## src/rtl/switch_debouncer.sv

```systemverilog
// Switch debouncer: two-flop synchroniser followed by a stable-time qualifier FSM.
// Produces a registered debounced level and a one-cycle tick on each qualified press.
module switch_debouncer #(
    parameter int ClkFreq    = 100_000_000,
    parameter int StableTime = 10
) (
    input  logic clk_i,
    input  logic rst_i,
    input  logic sw_i,
    output logic db_level_o,
    output logic db_tick_o
);

    localparam int N  = (ClkFreq / 1000) * StableTime;
    localparam int CW = $clog2(N + 1);

    localparam logic [CW-1:0] CNT_LOAD = CW'(N - 1);
    localparam logic [CW-1:0] CNT_ZERO = {CW{1'b0}};
    localparam logic [CW-1:0] CNT_ONE  = {{(CW-1){1'b0}}, 1'b1};

    typedef enum logic [1:0] {
        ZERO  = 2'd0,
        WAIT1 = 2'd1,
        ONE   = 2'd2,
        WAIT0 = 2'd3
    } state_t;

    logic          sync1_r;
    logic          sync2_r;
    state_t        state_r;
    logic [CW-1:0] cnt_r;
    logic          level_r;
    logic          tick_r;

    // Two-flop synchroniser bringing the raw switch into the clock domain.
    always_ff @(posedge clk_i) begin
        if (!rst_i) begin
            sync1_r <= 1'b0;
            sync2_r <= 1'b0;
        end else begin
            sync1_r <= sw_i;
            sync2_r <= sync1_r;
        end
    end

    // Qualifier FSM; the level register tracks the next state so it reads 1 in ONE/WAIT0.
    always_ff @(posedge clk_i) begin
        if (!rst_i) begin
            state_r <= ZERO;
            cnt_r   <= CNT_ZERO;
            level_r <= 1'b0;
            tick_r  <= 1'b0;
        end else begin
            tick_r <= 1'b0;
            case (state_r)
                ZERO: begin
                    level_r <= 1'b0;
                    if (sync2_r) begin
                        state_r <= WAIT1;
                        cnt_r   <= CNT_LOAD;
                    end
                end
                WAIT1: begin
                    if (!sync2_r) begin
                        state_r <= ZERO;
                        level_r <= 1'b0;
                    end else if (cnt_r == CNT_ZERO) begin
                        state_r <= ONE;
                        level_r <= 1'b1;
                        tick_r  <= 1'b1;
                    end else begin
                        cnt_r   <= cnt_r - CNT_ONE;
                        level_r <= 1'b0;
                    end
                end
                ONE: begin
                    level_r <= 1'b1;
                    if (!sync2_r) begin
                        state_r <= WAIT0;
                        cnt_r   <= CNT_LOAD;
                    end
                end
                WAIT0: begin
                    // Falling qualification never produces a tick.
                    if (sync2_r) begin
                        state_r <= ONE;
                        level_r <= 1'b1;
                    end else if (cnt_r == CNT_ZERO) begin
                        state_r <= ZERO;
                        level_r <= 1'b0;
                    end else begin
                        cnt_r   <= cnt_r - CNT_ONE;
                        level_r <= 1'b1;
                    end
                end
                default: begin
                    state_r <= ZERO;
                    cnt_r   <= CNT_ZERO;
                    level_r <= 1'b0;
                end
            endcase
        end
    end

    assign db_level_o = level_r;
    assign db_tick_o  = tick_r;

endmodule

```

## config.mk

```make
export PLATFORM = ihp-sg13g2
export DESIGN_NAME = switch_debouncer
export DESIGN_NICKNAME = d
export VERILOG_FILES = /design/src/rtl/switch_debouncer.sv
export SDC_FILE = /design/constraint.sdc
export NUM_CORES = 1
export LEC_CHECK = 0
export BUFFER_PORTS_ARGS = -buffer_cell sg13g2_buf_2
export CORE_MARGIN = 25
export CORE_UTILIZATION = 66
export CTS_CLUSTER_SIZE = 7
export DETAILED_ROUTE_END_ITERATION = 12
export PLACE_DENSITY_LB_ADDON = 0.25
export SYNTH_ARGS = -nofsm -noshare
export SYNTH_HDL_FRONTEND = slang
export SYNTH_SLANG_ARGS = --single-unit
```

## constraint.sdc

```tcl
create_clock -name clk_i -period 2.3 [get_ports clk_i]
set_input_delay 0.115 -clock clk_i [delete_from_list [all_inputs] [get_ports clk_i]]
set_output_delay 0.115 -clock clk_i [all_outputs]
set_load 0.03 [all_outputs]
```

Word level (Yosys, flattened, before mapping). Index checks and enable logic that the tools add are counted.

Add/sub/neg operators: 1. Equal/unequal tests: 9. Muxes and demuxes: 18. Reduce and logical (&&, ||, !) cells: 5.

Operators with widths (count): 2-to-1 mux 20 bit (5); case mux 20 bit (4 select lines) (1); logical NOT 20 bit (1); subtractor 20 x 1 -> 20 bit (second input constant) (1); 2-to-1 mux 2 bit (6); != test 2 bit (second input constant) (4); case mux 2 bit (4 select lines) (1); AND reduction 4 bit (2); != test 3 bit (second input constant) (2); == test 2 bit (second input constant) (2); 2-to-1 mux 1 bit (4); case mux 1 bit (4 select lines) (1); == test 2 x 1 -> 1 bit (second input constant) (1); logical NOT 2 bit (1); AND reduction 2 bit (1).

Register bits: 26. Input bits: 3. Output and inout port bits: 2. Logic and storage cells: 39.

Depth between registers and ports, before layout. Gate-level depths: netlist (run 1).

Word-level depth: 4. Mapped depth: 7. Gate-level depth less buffers: 5.

Least setup slack after synthesis (run 1). Ideal clock, no wire load.

Kind: reg2reg. Start point: register cnt_r[0]. End point: register cnt_r[2]. Setup time: 0.139 ns. Arrival time: 1.175 ns. Path slack: 0.986 ns. Cell stages (with the launch flop): 8. Clock period less this slack: 1.314 ns. Cells stage by stage: dfrbpq_1 -> or4_1 -> buf_4 -> or4_1 -> buf_4 -> o21ai_1 -> mux2_1 -> a221oi_1.

Longest elaborated chain between the ends: 4. Elaborated cells on any way between the ends: 6. Those cells by class: 1 x add/sub; 4 x mux; 1 x reduce/logical.

RTL lines: start: declaration (line 31) `logic [CW-1:0] cnt_r;`; start signal: assignment (line 72) `cnt_r <= cnt_r - CNT_ONE;`; start signal: assignment (line 92) `cnt_r <= cnt_r - CNT_ONE;`; subtractor 20 x 1 -> 20 bit / logical NOT 20 bit (equally long branches); 2-to-1 mux 20 bit * (line 67, 88); 2-to-1 mux 20 bit, on equally long branches (line 85, 64); case mux 20 bit (4 select lines) * (line 55) `case (state_r)`.

Mark *: on every way between the ends. The rest lies on a longest branch, timed or not. The select of a mux whose other input is x is not followed. A chain may end at the register's enable or synchronous reset.

Worst setup path in the final report (run 1).
Start point: register cnt_r[0]. End point: register cnt_r[3].

The elaborated chain is that of the path after synthesis.

==> flow_summary.toml, run 1 <==
[hold_path]
hold_class = "in2reg"

[floorplanning]
std_cell_rows = 16
die_h_um = 116
die_x_um = 116
dieArea_mm2 = 0.0134
tapCellCount = 0
initial_core_util = 0.725
io_pins = 5
core-area_mm2 = 0.00392

[cts]
cts_buffers = 5
clk_latency_ns = 0.20
h-tree-depth = 2
postCtsSetupBuffers = 0
hold_buffers = 0
cts_buffer_depth = 2
cts_sinks = 26
root_buffer = "buf_2"
cts-resized-gates = 0
path_clk_slew_ns = 0.08
cts_tree = "built"

[synthesis]
synth_cell_types = 31
yosys-mux-area-fraction = 0.0383
syn_area_per_cell_um2 = 15.9
syn_inst = 179
yosysMostFrequentCell = "dfrbpq_1"
synth_area_leaders = "dfrbpq_1 (45%), o21ai_1 (5.7%), nand3_1 (4.8%)"
ys_seq_area_frac = 0.448
yosysTopAreaCell = "dfrbpq_1"
yosys.area.top_type_share = 0.448
synth_common_cells = "dfrbpq_1 (26), o21ai_1 (18), nand3_1 (15), a21oi_1 (14), nor2_1 (11)"
yosysWarnings = 1
synthXorXnorAreaFrac = 0.0102
synth-simple-area-share = 0.313
synth_comb_area_leader = "simple AND/OR/NAND/NOR gates"
synth_compound_area_frac = 0.133
ys.flop_type = "dfrbpq_1"
synth-seq-cells = 26
synth_area_mm2 = 0.00284

[timing]
fin_crit_ns = 1.57
slew_violations = 0
min_period_over_period = 0.684
fmax_mhz = 636
worst_slew_pin_slew_ns = 0.265
drv_fanout = 0
worst_slack_ns = 0.727
setup_viol = 0
whs_ns = 0.0520
clock_skew_ns = 0.00877
hold_viol = 0
rsz0062_at_grt = "false"
fin_tns_setup_ns = 0
relSlewSlack = 0.894

[run_status]
outcome = "completed"

[worst_setup_path]
cp.arrival_ns = 1.64
critical_path_required_ns = 2.36
path_class = "reg2reg"
worstSetupStartpointType = "flip-flop"
crit_path_end_kind = "flip-flop"
cp_max_fo = 7

[global_routing]
overflow = 0
grt_usage = 0.0501
grt_pass1_wl_mm = 7.92
antenna_found_initial = 0
grt_pass1_vias = 1386
grt_max_degree = 9

[drt]
drc_errors = 0
first_iter_violations = 180
num_vias = 1409
wire_per_inst_um = 21.1
drtPass1Iterations = 4
ant_nets = 0
via_per_inst = 6.49
routed_wl_mm = 4.58

[finish]
drive_gt1_frac = 0.0783
final.fill_count = 165
regArea_mm2 = 0.00127
finalNetCount = 220
multi_input_area_mm2 = 0.00140
diodes = 0
syn_to_final_growth_pct = 8.93
final_cell_area_mm2 = 0.00310
fin_cells = 217
fin_util = 0.790

[place]
dp_hpwl_mm = 3.48
post-place-cells = 210
dp_slack_ns = 0.760
placed_area_mm2 = 0.00304
io_buffers = 4
gp_congestion = 0.444

[power_and_ir_drop]
total_power_mw = 0.942
power.density_mw_per_mm2 = 304
p_leak_nw = 67.0
ir_drop_mv = 3.97

[flow_run]
max-cap-violations = 0
-- worst paths after layout --
| kind | startpoint | slack [ns] | end | depth (start not counted) |
|---|---|---|---|---|
| max | cnt_r[0] | 0.73 | cnt_r[3] | 6 |
| min | sw_i | 0.05 | sync1_r | 2 |
| max reg2reg | cnt_r[0] | 0.73 | cnt_r[3] | 6 |
| min reg2reg | sync1_r | 0.28 | sync2_r | 1 |
-- layout make-up --
| type | instances | share of cell area |
|---|---|---|
| inverters | 8 | 0.0141 |
| tie cells | 26 | 0.0609 |
| repair buffers | 17 | 0.0422 |
| flip-flops and latches | 26 | 0.411 |
| clock inverters | 2 | 0.00351 |
| clock buffers | 5 | 0.0146 |
| multi-input cells | 133 | 0.453 |
-- cell families (layout without fill, tap and decap cells) --
logic type	count (synthesis)	in the layout
xor gates and xnor gates	2	2
other	1	26
buffers and inverters	19	32
AOI/OAI and AO/OA	38	38
DFF	26	26
muxes	6	6
and+or+nand+nor	87	87
-- sequential cells by signal, summed over array words and instances, names as in the netlist --
register / flops
sync1_r: 1
cnt_r: 20
db_tick_o: 1
sync2_r: 1
db_level_o: 1
state_r: 2
-- worst max-delay path: stages, from the launching register on --
cell,delay [ns]
dfrbpq_1,0.24
or4_1,0.31
or4_1,0.27
buf_1,0.16
o21ai_1,0.13
mux2_1,0.19
a221oi_1,0.13
-- cells in the final DEF (no fill, tap or decap), drive strengths merged, types with 4 or more instances in the layout --
| master | count |
|---|---|
| dfrbpq | 26 |
| nand2 | 10 |
| buf | 22 |
| nor4 | 6 |
| nor2 | 11 |
| a221oi | 5 |
| o21ai | 18 |
| a21oi | 15 |
| nand3 | 15 |
| nor3 | 11 |
| inv | 10 |
| tiehi | 26 |
| and2 | 5 |
| mux2 | 6 |
| nand2b | 6 |
| or3 | 7 |
| nand3b | 4 |
-- report_power, final --
| part | switching, mW | internal [mW] |
|---|---|---|
| Combinational | 0.0959 | 0.0667 |
| Clock | 0.0919 | 0.0464 |
| Sequential | 0.0119 | 0.630 |
-- routing by layer --
metal | up-vias | track usage | wire (um)
Metal4 | 4 | 0.00102 | 315
Metal2 | 636 | 0.131 | 2360
Metal1 | 713 | - | -
Metal3 | 56 | 0.0746 | 1900
Metal5 | - | 0 | 11
Power figures use the tool's default switching activity.
==> inputs of run 2 (changes only) <==
Settings changed: ABC_AREA set to 1, CORE_UTILIZATION 66 to 55.
Clock period 2.3 ns to 1.3 ns, I/O delays scaled along.
==> run 2 against run 1 <==
Net effect:
- the flow now finishes with violations (setup timing)
- worst hold slack worse by 0.013 ns
- critical path depth up 6
- die area grew 9.2%
- sequential share of layout area shrank 6.2 points
- synthesized cell count rose by 9.5%
- clock skew hardly changed
- via count increased by 14%
- wire length increased by 23%
- combinational power rose to 3.0 times the previous value
- final cell count up 35%
- utilization decreased by 2.4 points
- critical path type unchanged
- largest cell class unchanged
- largest power group unchanged
==> flow_summary.toml, run 2 <==
[timing]
clock_skew_ns = 0.00861
worst_slew_pin_slew_ns = 0.253
fmax_mhz = 617
fin_crit_ns = 1.62
slew_violations = 0
drv_fanout = 0
hold_viol = 0
whs_ns = 0.0393
rsz0062_at_grt = "true"
fin_tns_setup_ns = -6.51
min_period_over_period = 1.25
worst_slack_ns = -0.321
relSlewSlack = 0.899
setup_viol = 24

[cts]
cts_buffers = 5
cts_sinks = 26
root_buffer = "buf_4"
clk_latency_ns = 0.20
cts_buffer_depth = 2
cts_tree = "built"
h-tree-depth = 2
hold_buffers = 0
path_clk_slew_ns = 0.05

[drt]
via_per_inst = 5.51
ant_nets = 0
first_iter_violations = 112
wire_per_inst_um = 19.3
num_vias = 1613
drtPass1Iterations = 4
routed_wl_mm = 5.65
drc_errors = 0

[place]
gp_congestion = 0.476
io_buffers = 4
dp_hpwl_mm = 3.44

[worst_setup_path]
worstSetupStartpointType = "flip-flop"
cp_max_fo = 8
r2r-start = "cnt_r[3]"
crit_path_end_kind = "flip-flop"
cp.arrival_ns = 1.71
critical_path_required_ns = 1.39
path_class = "reg2reg"
cp-startpoint = "cnt_r[3]"

[synthesis]
ys.flop_type = "dfrbpq_1"
ys_seq_area_frac = 0.462
syn_inst = 196
yosysWarnings = 1
synth_area_mm2 = 0.00276
synth_area_leaders = "dfrbpq_1 (46%), nand2_1 (12%), nand3_1 (6.6%)"
yosysTopAreaCell = "dfrbpq_1"
yosysMostFrequentCell = "nand2_1"
synth_cell_types = 23
yosys.area.top_type_share = 0.462
syn_area_per_cell_um2 = 14.1
synth_common_cells = "nand2_1 (46), dfrbpq_1 (26), inv_1 (23), nand3_1 (20), a21oi_1 (14)"
synth-seq-cells = 26

[hold_path]
hold_class = "in2reg"
hold_path_startpoint = "sw_i"

[floorplanning]
core-area_mm2 = 0.00477
die_h_um = 121
die_x_um = 121
initial_core_util = 0.578
tapCellCount = 0
io_pins = 5
dieArea_mm2 = 0.0146
std_cell_rows = 18

[global_routing]
grt_pass1_wl_mm = 9.16
antenna_found_initial = 0
grt_max_degree = 9
overflow = 0
grt_pass1_vias = 1527
grt_usage = 0.0566

[finish]
layout_common_cells = "buf_1 (61), nand2_2 (28), nand2_1 (28)"
final_common_cell = "buf_1"
finalNetCount = 295
syn_to_final_growth_pct = 32.6
largest_reg_flops = 20
diodes = 0
top_register = "cnt_r"
final.fill_count = 193
drive_gt1_frac = 0.218
reg_top3 = "cnt_r: 20 flops, state_r: 2 flops"

[run_status]
violations = "setup timing"
outcome = "finished, violations left"

[power_and_ir_drop]
total_power_mw = 1.99
p_leak_nw = 93.8
power.density_mw_per_mm2 = 544
ir_drop_mv = 6.80

[flow_run]
max-cap-violations = 0
-- run 2: cell count changes after synthesis, moves of 6 or more --
cell / before / now
nand2_1: 10 / 46
nand2b_1: 6 / 12
nand2_2: 0 / 10
or3_1: 6 / 0
inv_1: 8 / 23
o21ai_1: 18 / 6
mux2_1: 6 / 0
-- run 2: what timing repair did --
action | in CTS | in global routing
setup buffers | 27 | 5
resized for setup | 14 | 19
pin swaps | 7 | 9
setup endpoints to repair | 24 | 24
-- run 2: power breakdown --
part           switching [mW]  internal, mW
sequential             0.0210          1.13
clock                   0.187         0.156
combinational           0.267         0.227
total                   0.475          1.51
-- run 2: per-stage QoR --
stage,cell area (um2),setup WS [ns],cells,util
after CTS,3540,-0.190,289,0.742
after global routing,3660,-0.451,293,0.767
final,3660,-0.321,293,0.767
after floorplan,2940,-0.339,221,-
after global placement,3190,-0.192,254,0.669
after detailed placement,3190,-0.234,254,0.669
-- run 2: cell families (layout without fill, tap and decap cells) --
group                  count (synthesis)  after routing  share of synthesized area
flip-flops                            26             26                      0.462
other                                  1             26                    0.00263
AO/OA/AOI/OAI                         24             24                     0.0868
buffers and inverters                 29            101                     0.0737
AND/OR/NAND/NOR                      111            111                      0.349
XOR/XNOR                               5              5                     0.0263
-- run 2: worst paths after layout --
check / cells after the start / slack, ns / to
worst max register to register: 12 / -0.32 / cnt_r[15]
worst min register to register: 2 / 0.28 / sync2_r
worst max-delay path: 12 / -0.32 / cnt_r[15]
worst min-delay path: 3 / 0.04 / sync1_r
-- run 2: final cells by class --
class / instances / area, um2 / area share
multi-input cells: 140 / 1390 / 0.381
flip-flops and latches: 26 / 1280 / 0.349
repair buffers: 70 / 584 / 0.160
tie cells: 26 / 189 / 0.0516
inverters: 23 / 125 / 0.0342
clock buffers: 6 / 79.8 / 0.0218
clock inverters: 2 / 10.9 / 0.00298
-- run 2: metal layers --
layer | global-route usage | vias up | wire [um]
Metal1 | - | 814 | -
Metal5 | 0 | - | 24
Metal4 | 0.00854 | 4 | 573
Metal2 | 0.153 | 709 | 3000
Metal3 | 0.0756 | 86 | 2060
-- run 2: worst max-delay path, stage by stage (launching register included) --
cell and delay, ns:
dfrbpq_1 0.20, inv_1 0.05, nand4_1 0.17, nor3_2 0.12, nand4_1 0.17, nor3_2 0.14, nand3_1 0.17, nand2_2 0.08
nand2_2 0.12, buf_8 0.12, buf_1 0.07, nand2_2 0.03, a21oi_2 0.05
==> inputs of run 3 (changes only) <==
Settings changed: ABC_AREA 1 to 0, TNS_END_PERCENT set to 1.
==> run 3 against run 2 <==
Net effect:
- the run still ends with setup timing unresolved
- critical path depth is 6 lower
- fmax increased by 22%
- non-clock buffer count down 35
- highest routed layer unchanged
- register-to-register slack improved by 0.30 ns
- worst hold slack got worse by 0.013 ns
- via count decreased by 6.7%
- sequential power barely moved
- final cell count shrank 20%
- power shrank 9.4%
==> flow_summary.toml, run 3 (same netlist as run 1, synthesis figures left out) <==
[worst_setup_path]
slowest_delay_ns = 0.25
r2r_slack_ns = -0.02
worstSetupStartpointType = "flip-flop"
path_class = "reg2reg"
cp_max_fo = 3
cp-startpoint = "cnt_r[0]"
worst-r2r-cell-count = 6
critical_path_required_ns = 1.36
crit_path_frequent_cell = "or4_1"
cp.arrival_ns = 1.38
cp_slowest_cell = "or4_1"
cp_cell_sequence = "or4_1 > or4_1 > buf_1 > o21ai_1 > mux2_1 > a221oi_1"
r2r_end = "cnt_r[3]"
r2r-start = "cnt_r[0]"
crit_path_end_kind = "flip-flop"

[floorplanning]
die_h_um = 122
io_pins = 5
std_cell_rows = 18
core-area_mm2 = 0.00483
dieArea_mm2 = 0.0149
die_x_um = 122
initial_core_util = 0.588
tapCellCount = 0

[finish]
top_register = "cnt_r"
syn_to_final_growth_pct = 15.3
finalNetCount = 238
drive_gt1_frac = 0.111
fin_cells = 235
final_cell_area_mm2 = 0.00328
layout_common_cells = "buf_1 (27), tiehi (26), dfrbpq_1 (23)"
reg_top3 = "cnt_r: 20 flops, state_r: 2 flops"
diodes = 0
largest_reg_flops = 20
final_common_cell = "buf_1"

[timing]
whs_ns = 0.0267
min_period_over_period = 1.02
fin_tns_setup_ns = -0.0475
worst_slew_pin_slew_ns = 0.347
slew_violations = 0
worst_slack_ns = -0.0243
drv_fanout = 0
fmax_mhz = 755
fin_crit_ns = 1.32
clock_skew_ns = 0.00522
relSlewSlack = 0.862
setup_viol = 2
rsz0062_at_grt = "true"
hold_viol = 0

[power_and_ir_drop]
p_leak_nw = 110
power_switching_mw = 0.384
switching_share = 0.213
power_frac_clock = 0.177
ir_drop_mv = 2.65
power.density_mw_per_mm2 = 550
p_int_mw = 1.42
power_frac_seq = 0.634
power.share.combinational = 0.189

[place]
placed_area_mm2 = 0.00316
io_buffers = 4
dp_hpwl_mm = 3.90
post-place-cells = 226
dp_slack_ns = 0.0139
gp_congestion = 0.444

[drt]
first_iter_violations = 126
top_layer = "Metal5"
ant_nets = 0
metal4_wirelength_um = 460
drc_errors = 0
via_per_inst = 6.40
wire_per_inst_um = 22.3
routed_wl_mm = 5.24
dr_wl_metal3_mm = 2.07
num_vias = 1505
drtPass1Iterations = 4
drt-metal2-wl_mm = 2.69

[cts]
cts_sinks = 26
cts_buffer_depth = 2
cts_buffers = 5
cts_tree = "built"
h-tree-depth = 2
root_buffer = "buf_4"
path_clk_slew_ns = 0.05
clk_latency_ns = 0.19

[hold_path]
hold_path_startpoint = "sw_i"
hold_end = "sync1_r"
whs_path_depth = 2
hold_class = "in2reg"

[global_routing]
grt_pass1_vias = 1429
grt_pass1_wl_mm = 8.49
overflow = 0
grt_max_degree = 9
antenna_found_initial = 0
grt_usage = 0.0504

[run_status]
outcome = "finished, violations left"
violations = "setup timing"

[flow_run]
max-cap-violations = 0
[run 3: through the flow]
stage	power (mW)	utilization
2_1_floorplan	1.42	-
3_3_place_gp	1.46	0.654
3_5_place_dp	1.47	0.654
4_1_cts	1.79	0.673
5_1_grt	1.87	0.678
6_report	1.80	0.678
[run 3: how the worst max path moves through the flow]
| stage | endpoint | slack [ns] | cells after the start |
|---|---|---|---|
| global route | cnt_r[2] | -0.11 | 5 |
| finish | cnt_r[3] | -0.02 | 6 |
| CTS | cnt_r[2] | 0.02 | 5 |
| floorplan | cnt_r[2] | 0.01 | 7 |
| global placement | cnt_r[12] | 0.05 | 6 |
| detailed placement | cnt_r[18] | 0.01 | 6 |
[run 3: layout make-up]
class	instances	area (um2)
fill	249	1550
inverter	8	43.5
clock inverter	2	10.9
timing repair buffer	35	274
clock buffer	5	72.6
tie	26	189
sequential	26	1280
multi-input combinational	133	1410
[run 3: critical path, delay by kind of cell (launching register included)]
family,cells,cell delay [ns]
AOI/OAI and AO/OA,2,0.22
DFF,1,0.19
buffers and inverters,1,0.10
muxes,1,0.18
and+or+nand+nor,2,0.50
[run 3: timing repair]
action                     4_1_cts  5_1_grt
setup buffers                    0        2
setup endpoints to repair        2       13
gates cloned                     0        0
resized for setup                2        5
pin swaps                        0       13
hold buffers                     0        0
[run 3: power groups by stage]
stage               Sequential [mW]  Clock, mW  Combinational, mW
finish                         1.14      0.318              0.341
detailed placement             1.16          0              0.316
CTS                            1.14      0.328              0.325
global placement               1.15          0              0.307
global route                   1.14      0.357              0.373
floorplan                      1.15          0              0.263
[run 3: routing by layer]
layer,track usage,vias to the layer above
Metal1,-,751
Metal2,0.136,677
Metal3,0.0729,75
Metal4,0.000647,2
Metal5,0,-
